**config.mk**
```make
export PLATFORM = asap7
export DESIGN_NAME = ctrl_sequencer
export DESIGN_NICKNAME = d
export VERILOG_FILES = /design/src/rtl/ctrl_pkg.sv /design/src/rtl/beat_gen.sv /design/src/rtl/ctrl_sequencer.sv
export SDC_FILE = /design/constraint.sdc
export NUM_CORES = 1
export LEC_CHECK = 0
export ABC_AREA = 0
export ABC_CLOCK_PERIOD_IN_PS = 260
export BUFFER_PORTS_ARGS = -buffer_cell BUFx4_ASAP7_75t_R
export CAP_MARGIN = 20
export CORE_ASPECT_RATIO = 1.75
export CORE_MARGIN = 0.75
export CORE_UTILIZATION = 49
export CORNER = BC
export CTS_CLUSTER_SIZE = 8
export DETAILED_ROUTE_END_ITERATION = 10
export MAX_ROUTING_LAYER = M5
export PLACE_DENSITY = 0.8
export SYNTH_ARGS = -nofsm -noshare
export SYNTH_HDL_FRONTEND = slang
export SYNTH_SLANG_ARGS = --single-unit
```
**constraint.sdc**
```tcl
# times in ps, capacitances in fF
create_clock -name clk -period 260 [get_ports clk]
set_clock_uncertainty 15 [all_clocks]
set_input_delay 26 -clock clk [delete_from_list [all_inputs] [get_ports clk]]
set_output_delay 26 -clock clk [all_outputs]
set_load 0.5 [all_outputs]
```
**src/rtl/ctrl_pkg.sv**
```systemverilog
// Shared constants for the console/instruction sequencer: opcodes, console modes,
// FSM states and the bit layout of the packed control word.
package ctrl_pkg;

    typedef enum logic [1:0] {
        ST_IDLE = 2'd0,
        ST_RUN  = 2'd1,
        ST_HALT = 2'd2
    } state_e;

    typedef enum logic [1:0] {
        LEN_SHORT  = 2'd0,
        LEN_NORMAL = 2'd1,
        LEN_LONG   = 2'd2
    } ilen_e;

    localparam logic [2:0] MODE_RUN  = 3'b000;
    localparam logic [2:0] MODE_WMEM = 3'b001;
    localparam logic [2:0] MODE_RMEM = 3'b010;
    localparam logic [2:0] MODE_RREG = 3'b011;
    localparam logic [2:0] MODE_WREG = 3'b100;

    localparam logic [3:0] OP_NOP = 4'b0000;
    localparam logic [3:0] OP_ADD = 4'b0001;
    localparam logic [3:0] OP_SUB = 4'b0010;
    localparam logic [3:0] OP_AND = 4'b0011;
    localparam logic [3:0] OP_INC = 4'b0100;
    localparam logic [3:0] OP_LD  = 4'b0101;
    localparam logic [3:0] OP_ST  = 4'b0110;
    localparam logic [3:0] OP_JC  = 4'b0111;
    localparam logic [3:0] OP_JZ  = 4'b1000;
    localparam logic [3:0] OP_JMP = 4'b1001;
    localparam logic [3:0] OP_XOR = 4'b1010;
    localparam logic [3:0] OP_DEC = 4'b1011;
    localparam logic [3:0] OP_STP = 4'b1110;

    // Control word, MSB first: drw pcinc lpc lar pcadd arinc selctl memw lir ldz ldc cin s[3:0] m abus sbus mbus sel[3:0]
    localparam int CTL_W      = 24;
    localparam int CTL_SEL    = 0;
    localparam int CTL_MBUS   = 4;
    localparam int CTL_SBUS   = 5;
    localparam int CTL_ABUS   = 6;
    localparam int CTL_M      = 7;
    localparam int CTL_S      = 8;
    localparam int CTL_CIN    = 12;
    localparam int CTL_LDC    = 13;
    localparam int CTL_LDZ    = 14;
    localparam int CTL_LIR    = 15;
    localparam int CTL_MEMW   = 16;
    localparam int CTL_SELCTL = 17;
    localparam int CTL_ARINC  = 18;
    localparam int CTL_PCADD  = 19;
    localparam int CTL_LAR    = 20;
    localparam int CTL_LPC    = 21;
    localparam int CTL_PCINC  = 22;
    localparam int CTL_DRW    = 23;

    // Undefined opcodes fall into the short class so they behave as NOP.
    function automatic ilen_e op_len(input logic [3:0] op);
        ilen_e len;
        case (op)
            OP_LD, OP_ST: len = LEN_LONG;
            OP_ADD, OP_SUB, OP_AND, OP_INC, OP_JC, OP_JZ,
            OP_JMP, OP_XOR, OP_DEC, OP_STP: len = LEN_NORMAL;
            default: len = LEN_SHORT;
        endcase
        return len;
    endfunction

endpackage

```
**src/rtl/beat_gen.sv**
```systemverilog
// One-hot beat ring W1..Wn: ends after W1 (short), W2 (normal), W3 (long) or W4 (len4),
// and parks on W1 while hold is high.
module beat_gen #(
    parameter int NBEAT = 3
) (
    input  logic             clk,
    input  logic             clr,
    input  logic             hold,
    input  logic             short_i,
    input  logic             long_i,
    input  logic             len4_i,
    output logic [NBEAT-1:0] beat,
    output logic             last
);

    logic [NBEAT-1:0] beat_q, beat_d;

    always_comb begin
        last = 1'b0;
        if (beat_q[0] && short_i) last = 1'b1;
        if (beat_q[1] && !long_i && !len4_i) last = 1'b1;
        if (beat_q[2] && !len4_i) last = 1'b1;
        if (beat_q[NBEAT-1]) last = 1'b1;

        beat_d = {beat_q[NBEAT-2:0], 1'b0};
        if (hold || last) beat_d = {{(NBEAT-1){1'b0}}, 1'b1};
    end

    always_ff @(posedge clk or negedge clr) begin
        if (!clr) beat_q <= {{(NBEAT-1){1'b0}}, 1'b1};
        else      beat_q <= beat_d;
    end

    assign beat = beat_q;

endmodule

```
**src/rtl/ctrl_sequencer.sv**
```systemverilog
// Hardwired console/instruction sequencer: console register/memory modes, program
// fetch/execute, and a halt state that only clr leaves.
module ctrl_sequencer
    import ctrl_pkg::*;
#(
    parameter int OPW   = 4,
    parameter int NBEAT = 3
) (
    input  logic             clk,
    input  logic             clr,
    input  logic             qd,
    input  logic [2:0]       sw,
    input  logic [OPW-1:0]   ir,
    input  logic             c,
    input  logic             z,
    output logic [NBEAT-1:0] beat,
    output logic             st0,
    output logic [CTL_W-1:0] ctl,
    output logic             stop,
    output logic             halted
);

    state_e     state_q, state_d;
    logic [2:0] mode_q, mode_d;
    logic       st0_q, st0_d;
    logic [1:0] reg_idx_q, reg_idx_d;
    logic [3:0] op;
    logic       seq_short, seq_long, beat_last;

    assign op = ir[OPW-1:OPW-4];

    always_comb begin
        seq_short = 1'b0;
        seq_long  = 1'b0;
        case (mode_q)
            MODE_WREG, MODE_RREG: ;
            MODE_RUN: begin
                if (!st0_q) seq_short = 1'b1;
                else begin
                    case (op_len(op))
                        LEN_SHORT: seq_short = 1'b1;
                        LEN_LONG:  seq_long  = 1'b1;
                        default:   ;
                    endcase
                end
            end
            default: seq_short = 1'b1;
        endcase
    end

    beat_gen #(.NBEAT(NBEAT)) u_beat_gen (
        .clk     (clk),
        .clr     (clr),
        .hold    (state_q != ST_RUN),
        .short_i (seq_short),
        .long_i  (seq_long),
        .len4_i  (1'b0),
        .beat    (beat),
        .last    (beat_last)
    );

    always_comb begin
        state_d   = state_q;
        mode_d    = mode_q;
        st0_d     = st0_q;
        reg_idx_d = reg_idx_q;
        case (state_q)
            ST_IDLE: begin
                if (qd) begin
                    state_d = ST_RUN;
                    mode_d  = sw;
                    if (sw != mode_q) begin
                        st0_d     = 1'b0;
                        reg_idx_d = 2'd0;
                    end
                end
            end
            ST_RUN: begin
                if (mode_q == MODE_RUN && st0_q && beat[1] && op == OP_STP) begin
                    state_d = ST_HALT;
                end else if (beat_last) begin
                    if (mode_q == MODE_RUN) begin
                        st0_d = 1'b1;
                    end else begin
                        state_d = ST_IDLE;
                        // write-reg alternates st0 so register pairs repeat the set-up decode
                        if (mode_q == MODE_WREG) begin
                            st0_d     = !st0_q;
                            reg_idx_d = reg_idx_q + 2'd1;
                        end else begin
                            st0_d = 1'b1;
                        end
                    end
                end
            end
            default: ;
        endcase
    end

    always_ff @(posedge clk or negedge clr) begin
        if (!clr) begin
            state_q   <= ST_IDLE;
            mode_q    <= MODE_RUN;
            st0_q     <= 1'b0;
            reg_idx_q <= 2'd0;
        end else begin
            state_q   <= state_d;
            mode_q    <= mode_d;
            st0_q     <= st0_d;
            reg_idx_q <= reg_idx_d;
        end
    end

    always_comb begin
        ctl = '0;
        if (state_q == ST_RUN) begin
            case (mode_q)
                MODE_WREG: begin
                    ctl[CTL_SELCTL]   = 1'b1;
                    ctl[CTL_SBUS]     = 1'b1;
                    ctl[CTL_SEL +: 4] = {reg_idx_q, 2'b00};
                    ctl[CTL_DRW]      = beat[1];
                end
                MODE_RREG: begin
                    ctl[CTL_SELCTL]   = 1'b1;
                    ctl[CTL_SEL +: 4] = beat[1] ? 4'b1011 : 4'b0001;
                end
                MODE_WMEM: begin
                    ctl[CTL_SBUS]  = 1'b1;
                    ctl[CTL_LAR]   = !st0_q;
                    ctl[CTL_MEMW]  = st0_q;
                    ctl[CTL_ARINC] = st0_q;
                end
                MODE_RMEM: begin
                    ctl[CTL_SBUS]  = !st0_q;
                    ctl[CTL_LAR]   = !st0_q;
                    ctl[CTL_MBUS]  = st0_q;
                    ctl[CTL_ARINC] = st0_q;
                end
                MODE_RUN: begin
                    if (!st0_q) begin
                        ctl[CTL_LPC]  = 1'b1;
                        ctl[CTL_SBUS] = 1'b1;
                    end else if (beat[0]) begin
                        ctl[CTL_LIR]   = 1'b1;
                        ctl[CTL_PCINC] = 1'b1;
                    end else if (beat[1]) begin
                        case (op)
                            OP_ADD: begin
                                ctl[CTL_S +: 4] = 4'b1001;
                                ctl[CTL_CIN] = 1'b1; ctl[CTL_ABUS] = 1'b1; ctl[CTL_DRW] = 1'b1;
                                ctl[CTL_LDZ] = 1'b1; ctl[CTL_LDC]  = 1'b1;
                            end
                            OP_SUB: begin
                                ctl[CTL_S +: 4] = 4'b0110;
                                ctl[CTL_ABUS] = 1'b1; ctl[CTL_DRW] = 1'b1;
                                ctl[CTL_LDZ]  = 1'b1; ctl[CTL_LDC] = 1'b1;
                            end
                            OP_AND: begin
                                ctl[CTL_S +: 4] = 4'b1011; ctl[CTL_M] = 1'b1;
                                ctl[CTL_ABUS] = 1'b1; ctl[CTL_DRW] = 1'b1; ctl[CTL_LDZ] = 1'b1;
                            end
                            OP_INC: begin
                                ctl[CTL_S +: 4] = 4'b0000;
                                ctl[CTL_ABUS] = 1'b1; ctl[CTL_DRW] = 1'b1;
                                ctl[CTL_LDZ]  = 1'b1; ctl[CTL_LDC] = 1'b1;
                            end
                            OP_LD: begin
                                ctl[CTL_S +: 4] = 4'b1010; ctl[CTL_M] = 1'b1;
                                ctl[CTL_ABUS] = 1'b1; ctl[CTL_LAR] = 1'b1;
                            end
                            OP_ST: begin
                                ctl[CTL_S +: 4] = 4'b1111; ctl[CTL_M] = 1'b1;
                                ctl[CTL_ABUS] = 1'b1; ctl[CTL_LAR] = 1'b1;
                            end
                            OP_JC:  ctl[CTL_PCADD] = c;
                            OP_JZ:  ctl[CTL_PCADD] = z;
                            OP_JMP: begin
                                ctl[CTL_S +: 4] = 4'b1111; ctl[CTL_M] = 1'b1;
                                ctl[CTL_ABUS] = 1'b1; ctl[CTL_LPC] = 1'b1;
                            end
                            OP_XOR: begin
                                ctl[CTL_S +: 4] = 4'b0110; ctl[CTL_M] = 1'b1;
                                ctl[CTL_ABUS] = 1'b1; ctl[CTL_DRW] = 1'b1; ctl[CTL_LDZ] = 1'b1;
                            end
                            OP_DEC: begin
                                ctl[CTL_S +: 4] = 4'b1111;
                                ctl[CTL_ABUS] = 1'b1; ctl[CTL_DRW] = 1'b1;
                                ctl[CTL_LDZ]  = 1'b1; ctl[CTL_LDC] = 1'b1;
                            end
                            default: ;
                        endcase
                    end else if (beat[2]) begin
                        case (op)
                            OP_LD: begin
                                ctl[CTL_MBUS] = 1'b1;
                                ctl[CTL_DRW]  = 1'b1;
                            end
                            OP_ST: begin
                                ctl[CTL_S +: 4] = 4'b1010; ctl[CTL_M] = 1'b1;
                                ctl[CTL_ABUS] = 1'b1; ctl[CTL_MEMW] = 1'b1;
                            end
                            default: ;
                        endcase
                    end
                end
                default: ;
            endcase
        end
    end

    // stop and halted together reveal the FSM state: neither set means RUN
    assign stop   = (state_q == ST_IDLE);
    assign halted = (state_q == ST_HALT);
    assign st0    = st0_q;

endmodule
```
==> results of run 1 <==
## repair_timing
item	4_1_cts	5_1_grt
hold buffers	2	1
endpoints found under the setup margin	4	1
resized for setup	1	0
endpoints found under the hold margin	11	1
setup buffers	2	6
## layout make-up
type                       count  area [sq um]
tap                           60         1.750
timing repair buffer          59         5.715
clock buffer                   4        0.4520
tie                           11        0.4811
inverter                      19        0.8894
sequential                    11         4.170
multi-input combinational    120         12.36
fill                         235         11.80
## final timing paths
kind / end / slack [ps]
min: mode_q[2] / 1
min reg2reg: reg_idx_q[0] / 27
max reg2reg: st0 / 12
min in group asynchronous: reg_idx_q[0] / 8
max in group asynchronous: u_beat_gen.beat[0] / 198
max: ctl[6] / 7
## state kept, by name, summed over array words and instances (netlist names)
register and cells:
st0 1, u_beat_gen.beat 3, mode_q 3, reg_idx_q 2, state_q 2
## through the flow
stage                     instances  util, %  power (mW)
after floorplan                 173        -     0.07059
after global placement          269    64.96     0.07785
after detailed placement        269    64.96     0.07807
after CTS                       277    67.05      0.1430
after global routing            284    68.64      0.1471
final                           284    68.64      0.1434
## critical path, cell delays in order, from the launching register on
cell and delay, ps:
DFFASRHQNx1 54, INVx2 17, AND2x2 20, AND3x2 22, OA211x2 32, OR2x2 16
BUFx4 18
## cells in the mapped netlist, types with 2 or more instances
cell type	count
XOR2x2	3
INVx2	4
INVx1	15
OR2x2	2
AOI21x1	2
OA211x2	9
OA21x2	12
AND4x2	2
DFFASRHQNx1	11
NAND2x1	7
OAI21x1	2
OR4x1	3
AO21x1	13
XNOR2x2	4
OR3x1	5
AND4x1	2
NOR2x1	7
OR3x2	2
BUFx2	5
AND2x2	17
BUFx6f	5
OAI22x1	3
AND3x1	18
## per-layer routing
metal / track usage [%] / vias to the layer above / wire, um / part of all wire, %
M3: 24.77 / 112 / 294 / 61
M4: 1.279 / 18 / 38 / 7.8
M6: - / 0 / 0 / 0
M1: - / 672 / - / -
M5: 2.559 / 0 / 11 / 2.3
M2: 18.40 / 927 / 141 / 29
M7: - / - / 0 / 0
## power by group
group          total [mW]  switching [mW]  internal, mW
sequential         0.0451               0        0.0451
clock              0.0655          0.0242        0.0413
combinational      0.0329          0.0168        0.0160
## cell families (layout without fill, tap and decap cells)
kind of cell               Yosys count  in the layout  synth area share, %
DFF                                 11             11                22.17
AOI/OAI and AO/OA                   45             45                26.28
and+or+nand+nor                     67             67                32.71
buffers and inverters               31             82                11.94
other                                1             11               0.2326
adders and majority gates            1              1               0.6977
xor gates and xnor gates             7              7                5.969
==> metrics, run 1 <==
dpl hpwl=just under 400 um; Worst Hold Slack=roughly 1.1 ps; Slew @ Worst Pin=40.11 ps; routed via count=approximately 1700; CTS tree=built; die span in y=roughly 9.7 um; Setup WS pre-CTS=slightly below 20 ps; htree depth=1; # DRC=0; Max-cap violations=0; # IOs=42; Clock Latency Late Sink=31 ps; Worst Slack Setup Final=roughly 7.1 ps; grt ovf=0; FF-to-FF Start=mode_q[1]; overall global routing resource usage=between 10% and 20%; crit path launch=u_beat_gen.beat[1]; startpoint types=register; pin count of the biggest net entering global routing=12; Num CTS Buffers=3; Vias/cell=6.088; routed length per instance=between 1.5 and 2 um; count of cell types in the netlist=33; DRT Pass-1 Iters=4; hold path depth=2; clock-pin slew on the worst setup and hold paths=between 15 and 20 ps; Initial Util=50.00%; Final Hold Vio Count=0; LEAKAGE=19.34 nW; full die area=59.94 sq um; #FFs+latches synth=11; fraction of layout cells with a size suffix above 1=between 50 and 60%; synthesized area per cell=about 0.12 sq um; Area contributors post-synth=DFFASRHQNx1, AND3x1, AND2x2; leading cell type in the layout, fill and taps excluded=BUFx4; Min-Delay Path Class=primary input to register; crit path max fanout=11; CP arrival=roughly 210 ps; Synth Warn #=1; Ant. Diodes=0; RSZ-0062 raised after global routing=false; Tcrit/Tclk final=a little over nine tenths; Placed Area=24.44 sq um; Seq/Total Area, Yosys=22.17%; Setup crit end kind=output pin; fin area=about 26 sq um; Synth Cell Area=18.81 sq um; Synth async-reset ratio=between 90% and 100%; port buffer count=41; Root Buffer=BUFx2; pwr/cell area=~5600 nW/um^2; VDD IR max=around 2800 uV; Syn Inst Count=163; area delta synth->final=37.29%; Finish-stage setup viols=0; Fmax achieved=3955 MHz; hold_sp=sw[2]; CP Class=register to output pin; global-route wire length before repair=about 760 um; most frequent cells in the layout=BUFx4, AND2x2, AND3x1, INVx1, BUFx3; # clock sinks=11; relative slew slack=87.47%; FF-to-FF path depth=7; overall die width=between 6 and 7 um; core area=~38 sq um; vias in the first global route=approximately 1700; Pins Over Slew Limit=0; Final ANT Viol Nets=0; Clock Path Buffers=2; post-layout min period=roughly 250 ps; Req. time, crit path=between 200 and 250 ps; Top FF cell, synth=DFFASRHQNx1; Yosys top cell by area=DFFASRHQNx1; status=complete, no violations; Final Wtd Congestion=between 0.6 and 0.7; Nets=about 240; post-synth top area share=22.17%; row cnt=30; setup tns final=0 ps; Routed WL=roughly 490 um; initial detailed-routing violation count=37
No activity file was read; power rests on OpenSTA's default activity.
==> inputs of run 2 (changes only) <==
--- a/config.mk
+++ b/config.mk
@@ -17,5 +17,5 @@
 export DETAILED_ROUTE_END_ITERATION = 10
 export MAX_ROUTING_LAYER = M5
-export PLACE_DENSITY = 0.8
+export PLACE_DENSITY = 0.75
 export SYNTH_ARGS = -nofsm -noshare
 export SYNTH_HDL_FRONTEND = slang
--- a/constraint.sdc
+++ b/constraint.sdc
@@ -4,3 +4,3 @@
 set_input_delay 26 -clock clk [delete_from_list [all_inputs] [get_ports clk]]
 set_output_delay 26 -clock clk [all_outputs]
-set_load 0.5 [all_outputs]
+set_load 2 [all_outputs]
==> run 2 against run 1 <==
Non-clock buffer count increased by 1. Largest power group unchanged. Critical endpoint is now ctl[10]. First-iteration DRC count decreased by 2.7%. Setup slack improved by 4.1 ps.
==> metrics, run 2 (same netlist as run 1, synthesis figures left out) <==
# DRC=0 (unchanged); full die area=59.94 sq um (unchanged); startpoint types=register (unchanged); CP arrival=208 ps (was 212 ps); crit path max fanout=8 (was 11); routed length per instance=1.684 um (was 1.708 um); htree depth=1 (unchanged); leading cell type in the layout, fill and taps excluded=BUFx4 (unchanged); Slew @ Worst Pin=42.54 ps (was 40.11 ps); Initial Util=50.00% (unchanged); Req. time, crit path=219 ps (about the same); # IOs=42 (unchanged); pin count of the biggest net entering global routing=12 (unchanged); fill count=244 (was 235); Root Buffer=BUFx2 (unchanged); FF-to-FF path depth=7 (unchanged); Layout Utilization=69.11% (was 68.64%); fraction of layout cells with a size suffix above 1=55.11% (was 54.91%); overall die width=6.183 um (unchanged); Clock Path Buffers=2 (unchanged); Ant. Diodes=0 (unchanged); setup tns final=0 ps (unchanged); Clock Latency Late Sink=31 ps (about the same); LEAKAGE=19.35 nW (was 19.34 nW); Pins Over Slew Limit=0 (unchanged); routed via count=1728 (was 1729); Vias/cell=6.063 (was 6.088); row cnt=30 (unchanged); Fmax achieved=4020 MHz (was 3955 MHz); clock-pin slew on the worst setup and hold paths=18 ps (about the same); Tcrit/Tclk final=95.68% (was 97.26%); Nets=238 (was 237); RSZ-0062 raised after global routing=false (unchanged); global-route wire length before repair=770 um (was 756 um); most frequent cells in the layout=BUFx4, AND2x2, AND3x1, INVx1, BUFx3 (unchanged); R2R Setup Slk=20 ps (was 12 ps); Num CTS Buffers=3 (unchanged); fin cells=285 (was 284); Setup crit end kind=output pin (unchanged); Final ANT Viol Nets=0 (unchanged); vias in the first global route=1672 (was 1681); DRT Pass-1 Iters=4 (unchanged); CP Class=register to output pin (unchanged); Min-Delay Path Class=primary input to async pin (was primary input to register); overall global routing resource usage=13.39% (was 13.04%); VDD IR max=2320 uV (was 2792 uV); Cells after DPL=271 (was 269); Final Hold Vio Count=0 (unchanged); # clock sinks=11 (unchanged); area delta synth->final=38.22% (was 37.29%); port buffer count=41 (unchanged); die span in y=9.695 um (unchanged); grt ovf=0 (unchanged); Final Wtd Congestion=0.6654 (was 0.6359); core area=37.62 sq um (unchanged); CTS tree=built (unchanged); reg-to-reg endpoint=st0 (unchanged); Max-cap violations=0 (unchanged); status=complete, no violations (unchanged); initial detailed-routing violation count=36 (was 37); dpl hpwl=394 um (was 396.7 um); Routed WL=480 um (was 485 um); post-layout min period=248.8 ps (was 252.9 ps); FF-to-FF Start=mode_q[2] (was mode_q[1]); Finish-stage setup viols=0 (unchanged); pwr/cell area=5587 nW/um^2 (was 5555 nW/um^2); relative slew slack=86.71% (was 87.47%)
run 2: how the worst max path moves through the flow:
| stage | start | to | slack (ps) |
|---|---|---|---|
| global placement | st0 | ctl[10] | 23 |
| floorplan | mode_q[2] | st0 | 33 |
| detailed placement | mode_q[2] | st0 | 20 |
| finish | st0 | ctl[10] | 11 |
| global route | st0 | ctl[10] | 6 |
| CTS | u_beat_gen.beat[1] | ctl[10] | 1 |
run 2: layout make-up:
cell class	count	area [sq um]	area share [%]
Sequential cell	11	4.170	16.04
Tie cell	11	0.4811	1.851
Timing Repair Buffer	60	5.788	22.27
Inverter	19	0.8894	3.421
Tap cell	60	1.750	6.730
Clock buffer	4	0.4520	1.739
Multi-Input combinational cell	120	12.47	47.95
run 2: what timing repair did:
action	in CTS	in global routing
resized for setup	0	2
pin swaps	0	0
endpoints found under the hold margin	12	1
setup buffers	4	2
endpoints found under the setup margin	5	5
hold buffers	3	1
run 2: through the flow:
step | hold slack [ps] | power, mW | setup slack, ps | area, sq um
after global placement | 18.60 | 0.07793 | 22.90 | 24.61
after CTS | 0.02796 | 0.1446 | 1.201 | 25.63
final | 6.407 | 0.1452 | 11.23 | 26.00
after floorplan | -14.79 | 0.07059 | 32.81 | 19.25
after detailed placement | 19.27 | 0.07821 | 20.48 | 24.61
after global routing | 6.994 | 0.1492 | 5.676 | 26.00
run 2: worst max-delay path, stage by stage (launching register included):
cell and delay (ps):
DFFASRHQNx1 48, INVx1 13, AND4x2 33, AND3x4 26, BUFx3 16, OA211x2 20
BUFx4 18
run 2: per-layer routing:
layer  up-vias  global-route usage [%]  routed length, um
M1         674                       -                  -
M2         903                   19.34                148
M3         123                   24.51                281
M4          28                  0.9029                 30
M5           0                   3.804                 19
M6           0                       -                  0
M7           -                       -                  0
run 2: report_power, final:
part / leakage, nW / switching (mW) / internal [mW]
sequential: 1.28 / 0 / 0.0451
combinational: 17.7 / 0.0170 / 0.0162
clock: 0.359 / 0.0256 / 0.0413
total: 19.4 / 0.0426 / 0.103
==> inputs of run 3 (changes only) <==
- CORE_UTILIZATION: 49 -> 53
- HOLD_SLACK_MARGIN: default -> 8.0
- PLACE_DENSITY: 0.75 -> 0.8
==> run 3 against run 2 <==
Via count fell by 1.9%. Critical path depth stayed put. Final cell count decreased by 1.4%. Routed wire length decreased by 5.2%. Critical endpoint is now ctl[6].
==> metrics, run 3 (same netlist as run 1, synthesis figures left out) <==
status=complete, no violations (unchanged); P_int=103.1 uW (was 102.7 uW); Root Buffer=BUFx2 (unchanged); Pins Over Slew Limit=0 (unchanged); dpl hpwl=370.1 um (was 394 um); Setup crit end kind=output pin (unchanged); Initial Util=55.51% (was 50.00%); relative slew slack=87.64% (was 86.71%); Final Power=143.0 uW (was 145.2 uW); Clock Path Buffers=2 (unchanged); CP arrival=206 ps (was 208 ps); clock group share of total power=44.9% (was 46.1%); fraction of layout cells with a size suffix above 1=55.11% (unchanged); full die area=56.31 sq um (was 59.94 sq um); row cnt=28 (was 30); routed length per instance=1.619 um (was 1.684 um); clock-pin slew on the worst setup and hold paths=16 ps (was 18 ps); startpoint types=register (unchanged); Placed Area=24.32 sq um (was 24.61 sq um); Fmax achieved=4052 MHz (was 4020 MHz); Vias/cell=6.036 (was 6.063); sw frac=27.88% (was 29.31%); RSZ-0062 raised after global routing=false (unchanged); DRT Pass-1 Iters=3 (was 4); Max-cap violations=0 (unchanged); Req. time, crit path=219 ps (about the same); Num CTS Buffers=3 (unchanged); Nets=238 (unchanged); # IOs=42 (unchanged); Routed WL=455 um (was 480 um); initial detailed-routing violation count=43 (was 36); overall global routing resource usage=13.69% (was 13.39%); Ant. Diodes=0 (unchanged); CP Class=register to output pin (unchanged); port buffer count=41 (unchanged); crit path launch=st0 (unchanged); core area=33.88 sq um (was 37.62 sq um); Final ANT Viol Nets=0 (unchanged); routed via count=1696 (was 1728); FF+latch area=4.170 sq um (unchanged); die span in y=9.380 um (was 9.695 um); crit path max fanout=11 (was 8); Logic pwr share=23.6% (was 22.9%); VDD IR max=3647 uV (was 2320 uV); Final Wtd Congestion=0.6483 (was 0.6654); Tcrit/Tclk final=94.92% (was 95.68%); Final Hold Vio Count=0 (unchanged); Slew @ Worst Pin=39.56 ps (was 42.54 ps); global-route wire length before repair=751 um (was 770 um); vias in the first global route=1676 (was 1672); # clock sinks=11 (unchanged); overall die width=6.003 um (was 6.183 um); Seq pwr share=31.6% (was 31.0%); hold_sp=sw[1]; grt ovf=0 (unchanged); LEAKAGE=19.21 nW (was 19.35 nW); pwr/cell area=5556 nW/um^2 (was 5587 nW/um^2); fill count=200 (was 244); post-layout min period=246.8 ps (was 248.8 ps); FF-to-FF Start=mode_q[1] (was mode_q[2]); pin count of the biggest net entering global routing=14 (was 12); CTS tree=built (unchanged); leading cell type in the layout, fill and taps excluded=BUFx4 (unchanged); Finish-stage setup viols=0 (unchanged); fin area=25.75 sq um (was 26.00 sq um); # DRC=0 (unchanged); most frequent cells in the layout=BUFx4, AND2x2, AND3x1, INVx1 (was BUFx4, AND2x2, AND3x1, INVx1, BUFx3); area delta synth->final=36.90% (was 38.22%); Min-Delay Path Class=primary input to register (was primary input to async pin); setup tns final=0 ps (unchanged); area of the multi-input gates=12.36 sq um (was 12.47 sq um); Clock Latency Late Sink=30 ps (was 31 ps); htree depth=1 (unchanged); P_sw=39.89 uW (was 42.56 uW)
-- run 3: critical path, stage by stage, from the launching register on --
cell	delay, ps
DFFASRHQNx1	45
INVx1	12
AND4x2	31
AND3x2	33
OA211x2	22
OR2x2	13
BUFx4	18
-- run 3: layer usage --
metal | vias to the layer above | GRT usage (%) | wire [um]
M1 | 674 | - | -
M2 | 896 | 19.75 | 145
M3 | 106 | 25.74 | 268
M4 | 20 | 2.114 | 30
M5 | 0 | 1.983 | 10
M6 | 0 | - | 0
M7 | - | - | 0
-- run 3: repair_timing --
item,CTS,global route
cloned,0,0
setup buffers,6,0
endpoints found under the setup margin,2,1
gates resized for setup,0,1
endpoints found under the hold margin,14,0
hold buffers,6,0
-- run 3: power groups by stage --
stage,Sequential (mW),Clock (mW),Combinational (mW)
floorplan,0.0465,0,0.0241
global placement,0.0464,0,0.0313
detailed placement,0.0464,0,0.0314
CTS,0.0451,0.0646,0.0334
global route,0.0451,0.0664,0.0351
finish,0.0451,0.0642,0.0337
-- run 3: cell type report --
class / count / share of cell area (%)
multi-input combinational: 120 / 48.02
sequential: 11 / 16.19
tie: 11 / 1.869
tap: 56 / 6.342
timing repair buffer: 60 / 22.37
inverter: 19 / 3.454
clock buffer: 4 / 1.755
-- run 3: path summary, 6_finish.rpt --
kind                                 endpoint  slack, ps  cells after the start
min reg2reg                      reg_idx_q[0]         26                      1
max reg2reg                               st0         18                      7
min                                 mode_q[1]         10                      3
max in group asynchronous  u_beat_gen.beat[0]        186                      4
max                                    ctl[6]         13                      6
min in group asynchronous          state_q[0]         19                      4
-- run 3: metrics by stage --
stage               hold WS (ps)  cells  util [%]  setup WS, ps
CTS                        8.866    281     75.95         5.296
floorplan                 -14.79    173         -         32.81
global placement           18.59    265     71.77         20.54
detailed placement         18.63    265     71.77         18.92
global route               10.50    281     75.99         7.436
finish                     10.02    281     75.99         13.21
